## src/rtl/led_blink_arbiter_pkg.sv

```systemverilog
// ============================================================================
// Module   : led_blink_arbiter_pkg
// Purpose  : Shared state encoding and field widths for the LED blink arbiter.
// Revision : 1.0 - initial release
// ============================================================================
`default_nettype none

package led_blink_arbiter_pkg;

    localparam logic [1:0] ST_IDLE = 2'd0;
    localparam logic [1:0] ST_ON   = 2'd1;
    localparam logic [1:0] ST_OFF  = 2'd2;
    localparam logic [1:0] ST_GAP  = 2'd3;

    localparam int GAP_TICKS = 2;
    localparam int COUNT_W   = 4;
    localparam int LEN_W     = 3;

endpackage

`default_nettype wire

```

## src/rtl/led_blink_arbiter_tick.sv

```systemverilog
// ============================================================================
// Module   : led_tick_gen
// Purpose  : Free-running prescaler emitting a one-cycle tick every TICK_DIV
//            clocks; clr restarts the count so a phase begins on a boundary.
// Revision : 1.0 - initial release
// ============================================================================
`default_nettype none

module led_tick_gen #(
    parameter int TICK_DIV = 600000
) (
    input  logic clk,
    input  logic resetn,
    input  logic clr,
    output logic tick
);

    localparam int              CNT_W  = (TICK_DIV > 1) ? $clog2(TICK_DIV) : 1;
    localparam logic [CNT_W-1:0] C_LAST = CNT_W'(TICK_DIV - 1);

    logic [CNT_W-1:0] cnt_q;
    logic [CNT_W-1:0] cnt_d;

    assign tick = (cnt_q == C_LAST);

    always_comb begin
        cnt_d = cnt_q + 1'b1;
        if (clr || tick) begin
            cnt_d = '0;
        end
    end

    always_ff @(posedge clk or negedge resetn) begin
        if (!resetn) begin
            cnt_q <= '0;
        end else begin
            cnt_q <= cnt_d;
        end
    end

endmodule

`default_nettype wire

```

## src/rtl/led_blink_arbiter.sv

```systemverilog
// ============================================================================
// Module   : led_blink_arbiter
// Purpose  : Round-robin arbiter granting one requester at a time the LED for
//            a blink sequence (ON/OFF pairs) followed by a fixed dark gap.
// Revision : 1.0 - initial release
// ============================================================================
`default_nettype none

module led_blink_arbiter
    import led_blink_arbiter_pkg::*;
#(
    parameter int TICK_DIV = 600000,
    parameter int NUM_REQ  = 3
) (
    input  logic                         clk,
    input  logic                         resetn,
    input  logic [NUM_REQ-1:0]           req,
    input  logic [COUNT_W*NUM_REQ-1:0]   blink_count,
    input  logic [LEN_W*NUM_REQ-1:0]     blink_len,
    output logic [NUM_REQ-1:0]           gnt,
    output logic [NUM_REQ-1:0]           done,
    output logic                         busy,
    output logic                         led
);

    localparam int PTR_W = $clog2(NUM_REQ);

    logic [1:0]         state_q, state_d;
    logic [PTR_W-1:0]   win_q,   win_d;
    logic [PTR_W-1:0]   ptr_q,   ptr_d;
    logic [COUNT_W-1:0] cnt_q,   cnt_d;
    logic [LEN_W-1:0]   len_q,   len_d;
    logic [LEN_W-1:0]   phase_q, phase_d;
    logic               abort_q, abort_d;

    logic               clr;
    logic               tick;
    logic               pick_found;
    logic [PTR_W-1:0]   pick_idx;
    logic [COUNT_W-1:0] pick_cnt;
    logic [LEN_W-1:0]   pick_len;
    logic [LEN_W-1:0]   phase_len;
    logic               phase_end;

    led_tick_gen #(
        .TICK_DIV (TICK_DIV)
    ) u_tick (
        .clk    (clk),
        .resetn (resetn),
        .clr    (clr),
        .tick   (tick)
    );

    // Descending scan so the lowest offset from ptr is the last (winning) write.
    always_comb begin : p_pick
        int unsigned k;
        k          = 0;
        pick_found = 1'b0;
        pick_idx   = '0;
        for (int i = NUM_REQ - 1; i >= 0; i--) begin
            k = int'(ptr_q) + i;
            if (k >= NUM_REQ) begin
                k = k - NUM_REQ;
            end
            if (req[k]) begin
                pick_found = 1'b1;
                pick_idx   = PTR_W'(k);
            end
        end
    end

    always_comb begin
        pick_cnt = blink_count[int'(pick_idx)*COUNT_W +: COUNT_W];
        pick_len = blink_len[int'(pick_idx)*LEN_W +: LEN_W];
        if (pick_cnt == '0) pick_cnt = COUNT_W'(1);
        if (pick_len == '0) pick_len = LEN_W'(1);
    end

    assign phase_len = (state_q == ST_GAP) ? LEN_W'(GAP_TICKS) : len_q;
    assign phase_end = tick && (phase_q == (phase_len - LEN_W'(1)));

    always_comb begin
        state_d = state_q;
        win_d   = win_q;
        ptr_d   = ptr_q;
        cnt_d   = cnt_q;
        len_d   = len_q;
        abort_d = abort_q;
        phase_d = tick ? (phase_q + LEN_W'(1)) : phase_q;
        clr     = 1'b0;

        case (state_q)
            ST_IDLE: begin
                if (pick_found) begin
                    state_d = ST_ON;
                    win_d   = pick_idx;
                    cnt_d   = pick_cnt;
                    len_d   = pick_len;
                    abort_d = 1'b0;
                end
            end
            ST_ON, ST_OFF: begin
                if (!req[win_q]) begin
                    state_d = ST_GAP;
                    abort_d = 1'b1;
                end else if (phase_end) begin
                    if (state_q == ST_ON) begin
                        state_d = ST_OFF;
                    end else if (cnt_q == COUNT_W'(1)) begin
                        state_d = ST_GAP;
                    end else begin
                        state_d = ST_ON;
                        cnt_d   = cnt_q - COUNT_W'(1);
                    end
                end
            end
            ST_GAP: begin
                if (phase_end) begin
                    state_d = ST_IDLE;
                    ptr_d   = (win_q == PTR_W'(NUM_REQ - 1)) ? '0 : (win_q + PTR_W'(1));
                end
            end
            default: state_d = ST_IDLE;
        endcase

        // Every state entry restarts both the prescaler and the phase tick count.
        if (state_d != state_q) begin
            clr     = 1'b1;
            phase_d = '0;
        end
    end

    always_ff @(posedge clk or negedge resetn) begin
        if (!resetn) begin
            state_q <= ST_IDLE;
            win_q   <= '0;
            ptr_q   <= '0;
            cnt_q   <= '0;
            len_q   <= '0;
            phase_q <= '0;
            abort_q <= 1'b0;
        end else begin
            state_q <= state_d;
            win_q   <= win_d;
            ptr_q   <= ptr_d;
            cnt_q   <= cnt_d;
            len_q   <= len_d;
            phase_q <= phase_d;
            abort_q <= abort_d;
        end
    end

    assign busy = (state_q != ST_IDLE);
    assign led  = (state_q == ST_ON);
    assign gnt  = busy ? (NUM_REQ'(1) << win_q) : '0;
    assign done = (state_q == ST_GAP && phase_end && !abort_q) ? gnt : '0;

endmodule

`default_nettype wire

```

## config.mk

```make
export PLATFORM = asap7
export DESIGN_NAME = led_blink_arbiter
export DESIGN_NICKNAME = d
export VERILOG_FILES = /design/src/rtl/led_blink_arbiter_pkg.sv /design/src/rtl/led_blink_arbiter_tick.sv /design/src/rtl/led_blink_arbiter.sv
export SDC_FILE = /design/constraint.sdc
export NUM_CORES = 1
export LEC_CHECK = 0
export BUFFER_PORTS_ARGS = -buffer_cell BUFx2_ASAP7_75t_R
export CAP_MARGIN = 40
export CELL_PAD_IN_SITES_DETAIL_PLACEMENT = 1
export CELL_PAD_IN_SITES_GLOBAL_PLACEMENT = 2
export CORE_ASPECT_RATIO = 0.5
export CORE_MARGIN = 3
export CORE_UTILIZATION = 35
export CORNER = WC
export CTS_CLUSTER_SIZE = 8
export DETAILED_ROUTE_END_ITERATION = 10
export PLACE_DENSITY_LB_ADDON = 0.05
export SLEW_MARGIN = 20
export SYNTH_ARGS = -nofsm -noshare
export SYNTH_HDL_FRONTEND = slang
export SYNTH_SLANG_ARGS = --single-unit
```

## constraint.sdc

```tcl
# times in ps, capacitances in fF
create_clock -name clk -period 520 [get_ports clk]
set_input_delay 26 -clock clk [delete_from_list [all_inputs] [get_ports clk]]
set_output_delay 26 -clock clk [all_outputs]
set_load 1 [all_outputs]
```

# After elaboration in Yosys (flattened, before gate mapping)
# Index checks and enable logic that the tools add are counted.
# totals
register_bits	37
inputBits	26
out_inout_bits	8
word_cells	102
# op_classes
add_sub_neg	10
multipliers	1
magnitude_cmp	7
eq_ne	14
shifts	3
muxes	43
reduce_logical	16
# ops
operator	n
$lt 32x3->1 const B	3
$mux 32	3
$mux 4	6
$add 20x1->20 const B	1
$eq 20x20->1 const B	1
$mux 2	10
$mux 20	1
$mux 3	6
$ne 2x2->1 const B	6
$shiftx 12x5->4	1
$mux 1	10
$shiftx 9x5->3	1
$bmux 1 s2	4
$pmux 4 s2	1
$sub 3x2->4 const B	2
$eq 2x2->1 const B	3
$ge 3x2->1 const B	2
$pmux 2 s3	1
$reduce_and 6->1	1
$reduce_bool 2->1	3
$eq 4x1->1 const B	1
$logic_not 4->1	1
$mul 2x2->4 const B	1
$reduce_and 2->1	2
21 further kinds	23

# Logic depth before layout (Yosys ltp)
# Gate-level depths: netlist of run 1.
# depth
ltp_word	14
mapped_depth	9

# Modules after synthesis
# From an unflattened synthesis of run 1, not the netlist that was laid out.
# unflattened
hier_cells	267
area_unflattened_um2	36.013
# modules_own_cells
module	instances	cells_each	area_each_um2	seq_area_each_um2
led_blink_arbiter	1	170	21.141	6.444
led_tick_gen	1	97	14.872	7.582

# Worst setup path before layout of run 1
# OpenSTA, ideal clock, no wires.
# synth_timing
path_type	reg-to-reg
from	register u_tick.cnt_q[1]
to	register u_tick.cnt_q[19]
t_arrival_ps	525.1
setup_slack_ps	-40.4
path_stages_with_launch	8
n_path_buf	0
synth_period_minus_slack_ps	560.4
path_cell_list	DFFASRHQNx1 -> OR5x1 -> OR5x1 -> OR3x1 -> OR2x2 -> OR3x1 -> OAI21x1 -> AND3x1
# synth_via
elab_chain_cells	9
elab_cells_between_ends	11
# synth_lines
element	line_no	rtl
from (decl)	led_blink_arbiter_tick.sv:21	logic [CNT_W-1:0] cnt_q;
from (signal assigned)	led_blink_arbiter_tick.sv:37	cnt_q <= cnt_d;
$eq 20x20->1	led_blink_arbiter_tick.sv:24	assign tick = (cnt_q == C_LAST);
$logic_and 1x1->1	led_blink_arbiter.sv:80	assign phase_end = tick && (phase_q == (phase_len - LEN_W'(1)));
$mux 2	led_blink_arbiter.sv:106	end else if (phase_end) begin
$mux 2	led_blink_arbiter.sv:103	if (!req[win_q]) begin
$pmux 2 s3	led_blink_arbiter.sv:92	case (state_q)
$ne 2x2->1	led_blink_arbiter.sv:127	if (state_d != state_q) begin
$mux 1	led_blink_arbiter.sv:127	
$logic_or 1x1->1	led_blink_arbiter_tick.sv:28	if (clr || tick) begin
$mux 20 (*)	led_blink_arbiter_tick.sv:28	
named net u_tick.cnt_d[19]	led_blink_arbiter_tick.sv:22	logic [CNT_W-1:0] cnt_d;
# Mark *: on every way through the listed nets, which the timed path passes. The rest lies on a longest branch.
# A chain may end at the register's enable or synchronous reset.

# Final worst setup path of run 1
# layout_timing
from	register u_tick.cnt_q[3]
to	output done[2]
# layout_via
elab_chain_cells	5
# layout_lines
element	line_no	rtl
$eq 20x20->1	led_blink_arbiter_tick.sv:24	
$logic_and 1x1->1	led_blink_arbiter.sv:80	
$logic_and 1x1->1 (2 in a row)	led_blink_arbiter.sv:156	assign done = (state_q == ST_GAP && phase_end && !abort_q) ? gnt : '0;
$mux 3	led_blink_arbiter.sv:156	
to (decl)	led_blink_arbiter.sv:21	output logic [NUM_REQ-1:0] done,
# No other way between the ends.

==> results.py, run 1 <==
metrics = {
    "run": {
        "cap_violations": 0,
    },
    "clock_tree": {
        "cts_inserted_buffers": 5,
        "cts_tree": "built",
        "htree_levels": 2,
        "cts_root_buffer": "BUFx4",
        "path_clk_slew_ps": 34,
        "cts_sinks": 37,
        "clock_latency_ps": 81,
        "clockBufferDepth": 2,
    },
    "logic_synthesis": {
        "yosys_register_bits": 37,
        "synth-seq-area-share": 0.385,
        "synth.area.top_cells": "DFFASRHQNx1 (39%), AND3x1 (6.7%), AO21x1 (4.8%), AND2x2 (4.3%), OAI21x1 (4.2%)",
        "postSynthCellCount": 263,
        "synthesis.area_um2": 36.4,
        "yosys_warnings": 1,
        "yosysTopAreaCell": "DFFASRHQNx1",
        "synthDistinctLibCells": 32,
        "netlist.area_leader.share": 0.385,
        "avgSynthCellArea_um2": 0.138,
    },
    "cells_and_area": {
        "nets": 401,
        "layout.cells.non_filler": 425,
        "diodes": 0,
        "syn2layout_area_growth_pct": 25.9,
        "fin_area_um2": 45.8,
        "final_util": 0.473,
        "drive_gt1_frac": 0.365,
    },
    "timing": {
        "rsz0062_at_grt": "yes",
        "post-route-min-period_ps": 537,
        "maxSlewViolCount": 0,
        "tightest_slew_ps": 95.0,
        "holdWs_ps": 9.58,
        "maxSlewHeadroom": 0.703,
        "period_share": 1.03,
        "finalSetupTns_ps": -44.2,
        "hold_viol": 0,
        "setup_slack_ps": -17.5,
        "fin_worst_skew_ps": 4.36,
        "fmax_mhz": 1860,
        "setup_viol": 4,
    },
    "placement": {
        "hpwl_um": 728,
        "dpl_cell_area_um2": 43.8,
        "io_buffers": 33,
        "routabilityCongestion": 0.550,
        "pre_cts_ws_ps": -14.8,
        "placed_cells": 405,
    },
    "critical_path": {
        "critical_path.top_delay_family": "simple AND/OR/NAND/NOR gates",
        "path_buf_inv": 1,
        "crit_path_start_kind": "flip-flop",
        "required_ps": 494,
        "worstSetupPathType": "reg2out",
        "worstPathArrival_ps": 511,
        "path_max_fanout": 4,
        "slowest_delay_ps": 96,
        "r2r_cells": 7,
        "cp_slowest_cell": "DFFASRHQNx1",
        "crit_chain": "OR5x1 > OR2x2 > OR4x1 > AO211x2 > NOR2x2 > AND4x1 > BUFx3",
        "end_kind": "output port",
        "cp.depth": 7,
    },
    "detailed_routing": {
        "drc": 0,
        "first_iter_violations": 57,
        "viasPerCell": 6.77,
        "finalWirelength_um": 909,
        "ant_nets": 0,
        "vias": 2879,
        "dr.pass1.iters": 3,
        "post_drt_wl_per_cell_um": 2.14,
    },
    "global_route": {
        "grt_pass1_vias": 2867,
        "overflow": 0,
        "grt_pass1_wl_um": 1450,
        "grt_max_degree": 16,
        "grtUsageTotal": 0.0413,
    },
    "pwr": {
        "p_leak_nw": 505,
        "powerDensity_nw_per_um2": 4200,
        "power_mw": 0.192,
        "peakVddDrop_uv": 1160,
    },
    "floorplanning": {
        "fp.dieW_um": 20.4,
        "coreArea_um2": 97.0,
        "rows": 25,
        "die_h_um": 13.2,
        "initial_utilization": 0.375,
        "dieArea_um2": 270,
        "io_pins": 34,
    },
    "hold_path": {
        "hp-class": "in2async",
    },
    "outcome": {
        "violations": "negative setup slack",
        "status": "finished, violations left",
    },
}
==> layer usage <==
layer	part of all wire	up-vias	wire [um]	global-route usage
M1	-	1137	-	-
M2	0.39	1627	355	0.0856
M3	0.45	92	410	0.0748
M4	0.11	23	100	0.0282
M5	0.046	0	42	0.0136
M6	0	0	0	0
M7	0	-	0	0
==> state kept, by name, indices dropped and copies added (netlist names) <==
name	flops
state_q	2
ptr_q	2
cnt_q	4
len_q	3
phase_q	3
win_q	2
abort_q	1
u_tick.cnt_q	20
==> synthesized netlist by cell type <==
library cell and instances:
AOI22x1 2, AO221x1 5, AOI21x1 3, NAND2x1 15
AO211x2 2, OR3x1 16, AO21x1 20, OAI21x1 13
OA22x2 1, OAI22x1 2, DFFASRHQNx1 37, XNOR2x2 4
AOI211x1 4, NOR2x1 9, AND4x1 7, OA211x2 3
BUFx2 7, TIEHIx1 1, OA31x2 1, OR2x2 5
XNOR2x1 1, OA21x2 9, BUFx3 1, AND2x2 18
OR5x1 5, MAJx2 1, INVx1 21, OR4x1 7
AO22x1 5, AO32x1 2, AND3x1 28, XOR2x2 8
==> worst register-to-register path: cells and delay by family (launching register included) <==
| family | cells | stage delay [ps] |
|---|---|---|
| and+or+nand+nor | 6 | 367 |
| DFF | 1 | 112 |
| AOI/OAI and AO/OA | 1 | 29 |
==> path summary, 6_finish.rpt <==
| path | startpoint | end | slack, ps |
|---|---|---|---|
| worst max register to register | u_tick.cnt_q[11] | u_tick.cnt_q[19] | -13 |
| worst min register to register | u_tick.cnt_q[4] | u_tick.cnt_q[4] | 103 |
| worst max-delay path | u_tick.cnt_q[3] | done[2] | -17 |
| worst min-delay path | resetn | u_tick.cnt_q[8] | 10 |
| min in group clk | blink_len[8] | len_q[2] | 17 |
| max in group asynchronous | resetn | cnt_q[2] | 445 |
==> layout make-up <==
cell class	count	area, um2
Tie cell	37	1.62
Clock inverter	1	0.0729
Clock buffer	6	0.714
Inverter	21	0.919
Multi-Input combinational cell	196	20.9
Timing Repair Buffer	77	6.15
Sequential cell	37	14.0
Fill cell	672	51.1
Tap cell	50	1.46
==> repair_timing <==
| item | CTS | global route |
|---|---|---|
| hold buffers | 3 | 0 |
| setup buffers | 6 | 4 |
| setup endpoints to repair | 8 | 23 |
| pin swaps | 6 | 12 |
| resized for setup | 4 | 7 |
| endpoints found under the hold margin | 10 | 0 |
| gates cloned | 0 | 1 |
==> power by group <==
part / switching, mW / internal, mW / total, mW
Sequential: 0.0103 / 0.0628 / 0.0731
Clock: 0.0224 / 0.0205 / 0.0430
Combinational: 0.0351 / 0.0408 / 0.0763
Total: 0.0678 / 0.124 / 0.192
==> cell usage in the layout, fill, tap and decap left out <==
cell type | synthesis | routed
AND4x1 | 7 | 7
OAI21x1 | 13 | 13
NAND2x1 | 15 | 15
BUFx3 | 1 | 6
AOI21x1 | 3 | 3
BUFx10 | 0 | 1
XNOR2x2 | 4 | 4
AND3x1 | 28 | 28
BUFx4 | 0 | 5
XOR2x2 | 8 | 8
AO211x2 | 2 | 2
AOI22x1 | 2 | 2
NOR2x1 | 9 | 8
AO21x1 | 20 | 20
XNOR2x1 | 1 | 1
OA211x2 | 3 | 3
INVx3 | 0 | 1
BUFx12 | 0 | 1
AOI211x1 | 4 | 4
OA22x2 | 1 | 1
OA21x2 | 9 | 9
BUFx6f | 0 | 4
AO221x1 | 5 | 5
BUFx2 | 7 | 66
OR4x1 | 7 | 7
INVx1 | 21 | 21
OR2x2 | 5 | 5
OA31x2 | 1 | 1
OR5x1 | 5 | 5
AO32x1 | 2 | 2
OAI22x1 | 2 | 2
MAJx2 | 1 | 1
OR3x1 | 16 | 16
DFFASRHQNx1 | 37 | 37
AND2x2 | 18 | 18
TIEHIx1 | 1 | 37
NOR2x2 | 0 | 1
AO22x1 | 5 | 5
==> cell families after synthesis <==
logic type                 share of synthesized area
AOI/OAI and AO/OA                              0.237
xor gates and xnor gates                      0.0577
adders and majority gates                    0.00360
buffers and inverters                         0.0416
DFF                                            0.385
other                                        0.00120
and+or+nand+nor                                0.274
No activity file was read; power rests on OpenSTA's default activity.
==> inputs of run 2 (changes only) <==
PLACE_DENSITY_LB_ADDON = 0.1   (was 0.05)
==> results.py, run 2 (synthesis gave the netlist of run 1 again) <==
metrics = {
    "outcome": {
        "status": "finished, violations left",
        "violations": "negative setup slack",
    },
    "placement": {
        "hpwl_um": 711,
        "placed_cells": 407,
        "pre_cts_ws_ps": -2.05,
        "io_buffers": 33,
        "routabilityCongestion": 0.556,
    },
    "timing": {
        "tightest_slew_ps": 100,
        "holdWs_ps": 12.5,
        "fmax_mhz": 1860,
        "setup_slack_ps": -17.8,
        "finalSetupTns_ps": -63.6,
        "rsz0062_at_grt": "yes",
        "setup_viol": 6,
        "post-route-min-period_ps": 538,
        "fin_worst_skew_ps": 5.26,
        "hold_viol": 0,
        "period_share": 1.03,
        "maxSlewViolCount": 0,
        "maxSlewHeadroom": 0.687,
    },
    "cells_and_area": {
        "multi_input_area_um2": 20.9,
        "nets": 399,
        "drive_gt1_frac": 0.362,
        "layout_common_cells": "BUFx2 (68), DFFASRHQNx1 (37), TIEHIx1 (37)",
        "top_regs": "u_tick.cnt_q x20, cnt_q x4",
        "top_register": "u_tick.cnt_q",
        "seq_area_um2": 14.0,
        "layout.cells.non_filler": 423,
        "syn2layout_area_growth_pct": 24.8,
        "fillCellCount": 674,
        "diodes": 0,
        "final_common_cell": "BUFx2",
        "largest_reg_flops": 20,
    },
    "critical_path": {
        "required_ps": 574,
        "path_max_fanout": 4,
        "worstSetupPathType": "reg2reg",
        "worstPathArrival_ps": 592,
        "crit_path_start_kind": "flip-flop",
        "r2r_cells": 8,
        "rrSetupSlack_ps": -18,
        "end_kind": "flip-flop",
        "r2r-end": "u_tick.cnt_q[19]",
        "r2r-start": "u_tick.cnt_q[4]",
    },
    "detailed_routing": {
        "vias": 2908,
        "dr.pass1.iters": 4,
        "dr_wl_m4_um": 104,
        "post_drt_wl_per_cell_um": 2.09,
        "ant_nets": 0,
        "viasPerCell": 6.87,
        "drt-m2-wl_um": 347,
        "wl_m3_um": 390,
        "drc": 0,
        "finalWirelength_um": 882,
        "first_iter_violations": 65,
    },
    "global_route": {
        "grtUsageTotal": 0.0402,
        "grt_max_degree": 15,
        "grt_pass1_vias": 2815,
        "overflow": 0,
        "grt_pass1_wl_um": 1410,
    },
    "pwr": {
        "comb_power_share": 0.399,
        "p_switching_mw": 0.0676,
        "seqPwrFrac": 0.379,
        "peakVddDrop_uv": 1110,
        "clkPwrFrac": 0.222,
        "p_int_mw": 0.124,
        "p_leak_nw": 490,
        "power_switching_share": 0.351,
        "powerDensity_nw_per_um2": 4240,
    },
    "floorplanning": {
        "die_h_um": 13.2,
        "fp.dieW_um": 20.4,
        "io_pins": 34,
        "initial_utilization": 0.375,
        "rows": 25,
        "dieArea_um2": 270,
        "coreArea_um2": 97.0,
    },
    "clock_tree": {
        "cts_root_buffer": "BUFx4",
        "clock_latency_ps": 81,
        "cts_inserted_buffers": 5,
        "cts_sinks": 37,
        "cts_tree": "built",
        "path_clk_slew_ps": 35,
        "htree_levels": 2,
        "clockBufferDepth": 2,
    },
    "hold_path": {
        "hp-class": "in2async",
    },
    "run": {
        "cap_violations": 0,
    },
}
## run 2: cell types whose count changed in the layout (fill, tap and decap cells not counted), sizes merged
cell	delta
BUF	-2
## run 2: routing by layer
layer | vias up | track usage | share of wire
M4 | 20 | 0.0291 | 0.12
M1 | 1133 | - | -
M5 | 0 | 0.0134 | 0.045
M3 | 121 | 0.0708 | 0.44
M2 | 1634 | 0.0842 | 0.39
M6 | 0 | 0 | 0
M7 | - | 0 | 0
## run 2: stage by stage
step / util / area, um2 / total power [mW]
detailed placement: 0.452 / 43.8 / 0.149
finish: 0.469 / 45.4 / 0.193
CTS: 0.468 / 45.4 / 0.193
global route: 0.469 / 45.4 / 0.201
floorplan: - / 38.0 / 0.131
global placement: 0.449 / 43.5 / 0.147
## run 2: worst max path at each step
stage	startpoint	to	slack, ps	cells past startpoint
6_report	u_tick.cnt_q[4]	u_tick.cnt_q[19]	-18	8
5_1_grt	u_tick.cnt_q[4]	done[2]	-39	7
2_1_floorplan	u_tick.cnt_q[0]	u_tick.cnt_q[19]	-35	7
4_1_cts	u_tick.cnt_q[0]	done[2]	-26	7
3_3_place_gp	u_tick.cnt_q[4]	cnt_q[2]	5	7
3_5_place_dp	u_tick.cnt_q[4]	cnt_q[2]	-2	7
## run 2: layout make-up
type | instances | share of cell area
multi-input combinational | 196 | 0.460
sequential | 37 | 0.309
timing repair buffer | 75 | 0.126
tie | 37 | 0.0356
tap | 50 | 0.0321
inverter | 21 | 0.0202
clock buffer | 6 | 0.0157
clock inverter | 1 | 0.00160
## run 2: repair_timing
item                                   4_1_cts  5_1_grt
gates resized for setup                      4        0
cloned                                       0        0
setup buffers                                5        1
setup endpoints to repair                    6        8
endpoints found under the hold margin       11        0
hold buffers                                 3        0
pin swaps                                    6        4
## run 2: critical path, cell delays in order, from the launching register on
cell	delay (ps)
DFFASRHQNx1	96
OR5x1	82
BUFx2	39
OR5x1	78
OR3x1	49
OR2x2	39
OR3x1	61
OAI21x1	25
AND3x1	40
## run 2: power by group through the flow
stage                     Clock, mW  Sequential, mW  Combinational [mW]
after global routing         0.0457          0.0738              0.0811
final                        0.0428          0.0730              0.0768
after floorplan                   0          0.0752              0.0558
after detailed placement          0          0.0745              0.0741
after global placement            0          0.0744              0.0726
after CTS                    0.0437          0.0730              0.0762
==> inputs of run 3 (changes only) <==
CORE_MARGIN = 1.5   (was 3)
==> results.py, run 3 (synthesis gave the netlist of run 1 again) <==
metrics = {
    "outcome": {
        "status": "finished, violations left",
        "violations": "negative setup slack",
    },
    "timing": {
        "maxSlewViolCount": 0,
        "rsz0062_at_grt": "yes",
        "post-route-min-period_ps": 545,
        "fin_worst_skew_ps": 5.30,
        "finalSetupTns_ps": -117,
        "period_share": 1.05,
        "setup_slack_ps": -24.6,
        "hold_viol": 0,
        "setup_viol": 6,
        "tightest_slew_ps": 117,
        "maxSlewHeadroom": 0.635,
        "fmax_mhz": 1840,
    },
    "global_route": {
        "grt_use_m3": 0.120,
        "overflow": 0,
        "grt_use_m4": 0.0237,
        "grt_pass1_wl_um": 1370,
        "gr-usage-m2": 0.133,
        "grtUsageTotal": 0.0597,
        "grt_pass1_vias": 2806,
        "busiest_layer": "M2",
        "grt_max_degree": 16,
    },
    "hold_path": {
        "hp-start": "blink_len[8]",
        "min_path_cells": 3,
        "hp-class": "in2reg",
        "min_to": "len_q[2]",
    },
    "critical_path": {
        "path_max_fanout": 4,
        "end_kind": "output port",
        "r2r_cells": 8,
        "crit_path_start_kind": "flip-flop",
        "worstPathArrival_ps": 519,
        "rrSetupSlack_ps": -23,
        "required_ps": 494,
        "worstSetupPathType": "reg2out",
        "r2r-start": "u_tick.cnt_q[4]",
        "r2r-end": "u_tick.cnt_q[19]",
    },
    "clock_tree": {
        "path_clk_slew_ps": 38,
        "clockBufferDepth": 2,
        "cts_root_buffer": "BUFx4",
        "htree_levels": 2,
        "cts_tree": "built",
        "cts_sinks": 37,
        "clock_latency_ps": 82,
        "cts_inserted_buffers": 5,
    },
    "cells_and_area": {
        "diodes": 0,
        "syn2layout_area_growth_pct": 24.9,
        "fillCellCount": 677,
        "nets": 398,
        "top_regs": "u_tick.cnt_q x20, cnt_q x4",
        "top_register": "u_tick.cnt_q",
        "drive_gt1_frac": 0.362,
        "largest_reg_flops": 20,
        "final_common_cell": "BUFx2",
        "final_util": 0.451,
        "layout_common_cells": "BUFx2 (69), DFFASRHQNx1 (37), TIEHIx1 (37)",
    },
    "floorplanning": {
        "coreArea_um2": 101,
        "io_pins": 34,
        "initial_utilization": 0.361,
        "die_h_um": 10.2,
        "dieArea_um2": 178,
        "rows": 26,
        "fp.dieW_um": 17.4,
    },
    "pwr": {
        "p_leak_nw": 490,
        "peakVddDrop_uv": 1320,
        "powerDensity_nw_per_um2": 4380,
        "power_mw": 0.199,
    },
    "placement": {
        "io_buffers": 33,
        "hpwl_um": 661,
        "routabilityCongestion": 0.547,
    },
    "detailed_routing": {
        "first_iter_violations": 51,
        "dr.pass1.iters": 2,
        "post_drt_wl_per_cell_um": 1.99,
        "vias": 2973,
        "finalWirelength_um": 845,
        "ant_nets": 0,
        "viasPerCell": 7.00,
        "drc": 0,
    },
    "run": {
        "cap_violations": 0,
    },
}
run 3: changes by cell type in the layout (fill, tap and decap cells not counted):
| cell | before | now |
|---|---|---|
| BUFx6f | 3 | 1 |
| BUFx2 | 68 | 69 |
| BUFx8 | 0 | 1 |
| INVx3 | 1 | 0 |
| INVx5 | 0 | 1 |
run 3: layout make-up:
cell class / instances / area [um2] / area share
clock inverter: 1 / 0.102 / 0.00224
tap: 52 / 1.52 / 0.0333
timing repair buffer: 74 / 5.53 / 0.122
multi-input combinational: 196 / 20.9 / 0.459
sequential: 37 / 14.0 / 0.308
clock buffer: 7 / 0.889 / 0.0196
tie: 37 / 1.62 / 0.0356
inverter: 21 / 0.919 / 0.0202
run 3: worst max-delay path, cell delays in order, from the launching register on:
cell and delay (ps):
DFFASRHQNx1 98, OR5x1 82, OR2x2 42, OR4x1 64, AO211x2 48, NOR2x2 24, AND4x1 49, BUFx3 28
run 3: per-layer routing:
layer | vias up | wire [um]
M4 | 26 | 56
M2 | 1698 | 369
M7 | - | 0
M5 | 0 | 20
M1 | 1131 | -
M6 | 0 | 0
M3 | 118 | 399
run 3: worst max-delay path by stage:
| stage | startpoint | to | slack (ps) |
|---|---|---|---|
| after floorplan | u_tick.cnt_q[0] | u_tick.cnt_q[19] | -35 |
| after global placement | u_tick.cnt_q[4] | cnt_q[2] | 3 |
| after detailed placement | u_tick.cnt_q[4] | cnt_q[2] | -4 |
| after CTS | u_tick.cnt_q[4] | done[2] | -25 |
| after global routing | u_tick.cnt_q[4] | done[2] | -41 |
| final | u_tick.cnt_q[4] | done[2] | -25 |
run 3: power by group:
group | total [mW] | internal, mW | switching (mW) | leakage, nW
Sequential | 0.0728 | 0.0627 | 0.00999 | 77.8
Clock | 0.0500 | 0.0259 | 0.0241 | 17.6
Combinational | 0.0761 | 0.0401 | 0.0356 | 394
run 3: through the flow:
| stage | setup slack [ps] | area (um2) | hold slack, ps | cells |
|---|---|---|---|---|
| 3_3_place_gp | 3.33 | 43.6 | 68.4 | 407 |
| 6_report | -24.6 | 45.5 | 16.4 | 425 |
| 5_1_grt | -40.6 | 45.5 | 14.8 | 425 |
| 3_5_place_dp | -4.32 | 43.6 | 71.6 | 407 |
| 4_1_cts | -25.4 | 45.3 | 14.8 | 423 |
| 2_1_floorplan | -35.0 | 38.0 | -2.25 | 299 |
run 3: timing repair:
item	in CTS	in global routing
hold endpoints to repair	25	0
endpoints found under the setup margin	7	9
hold buffers	4	0
pin swaps	6	0
setup buffers	4	2
gates resized for setup	4	0
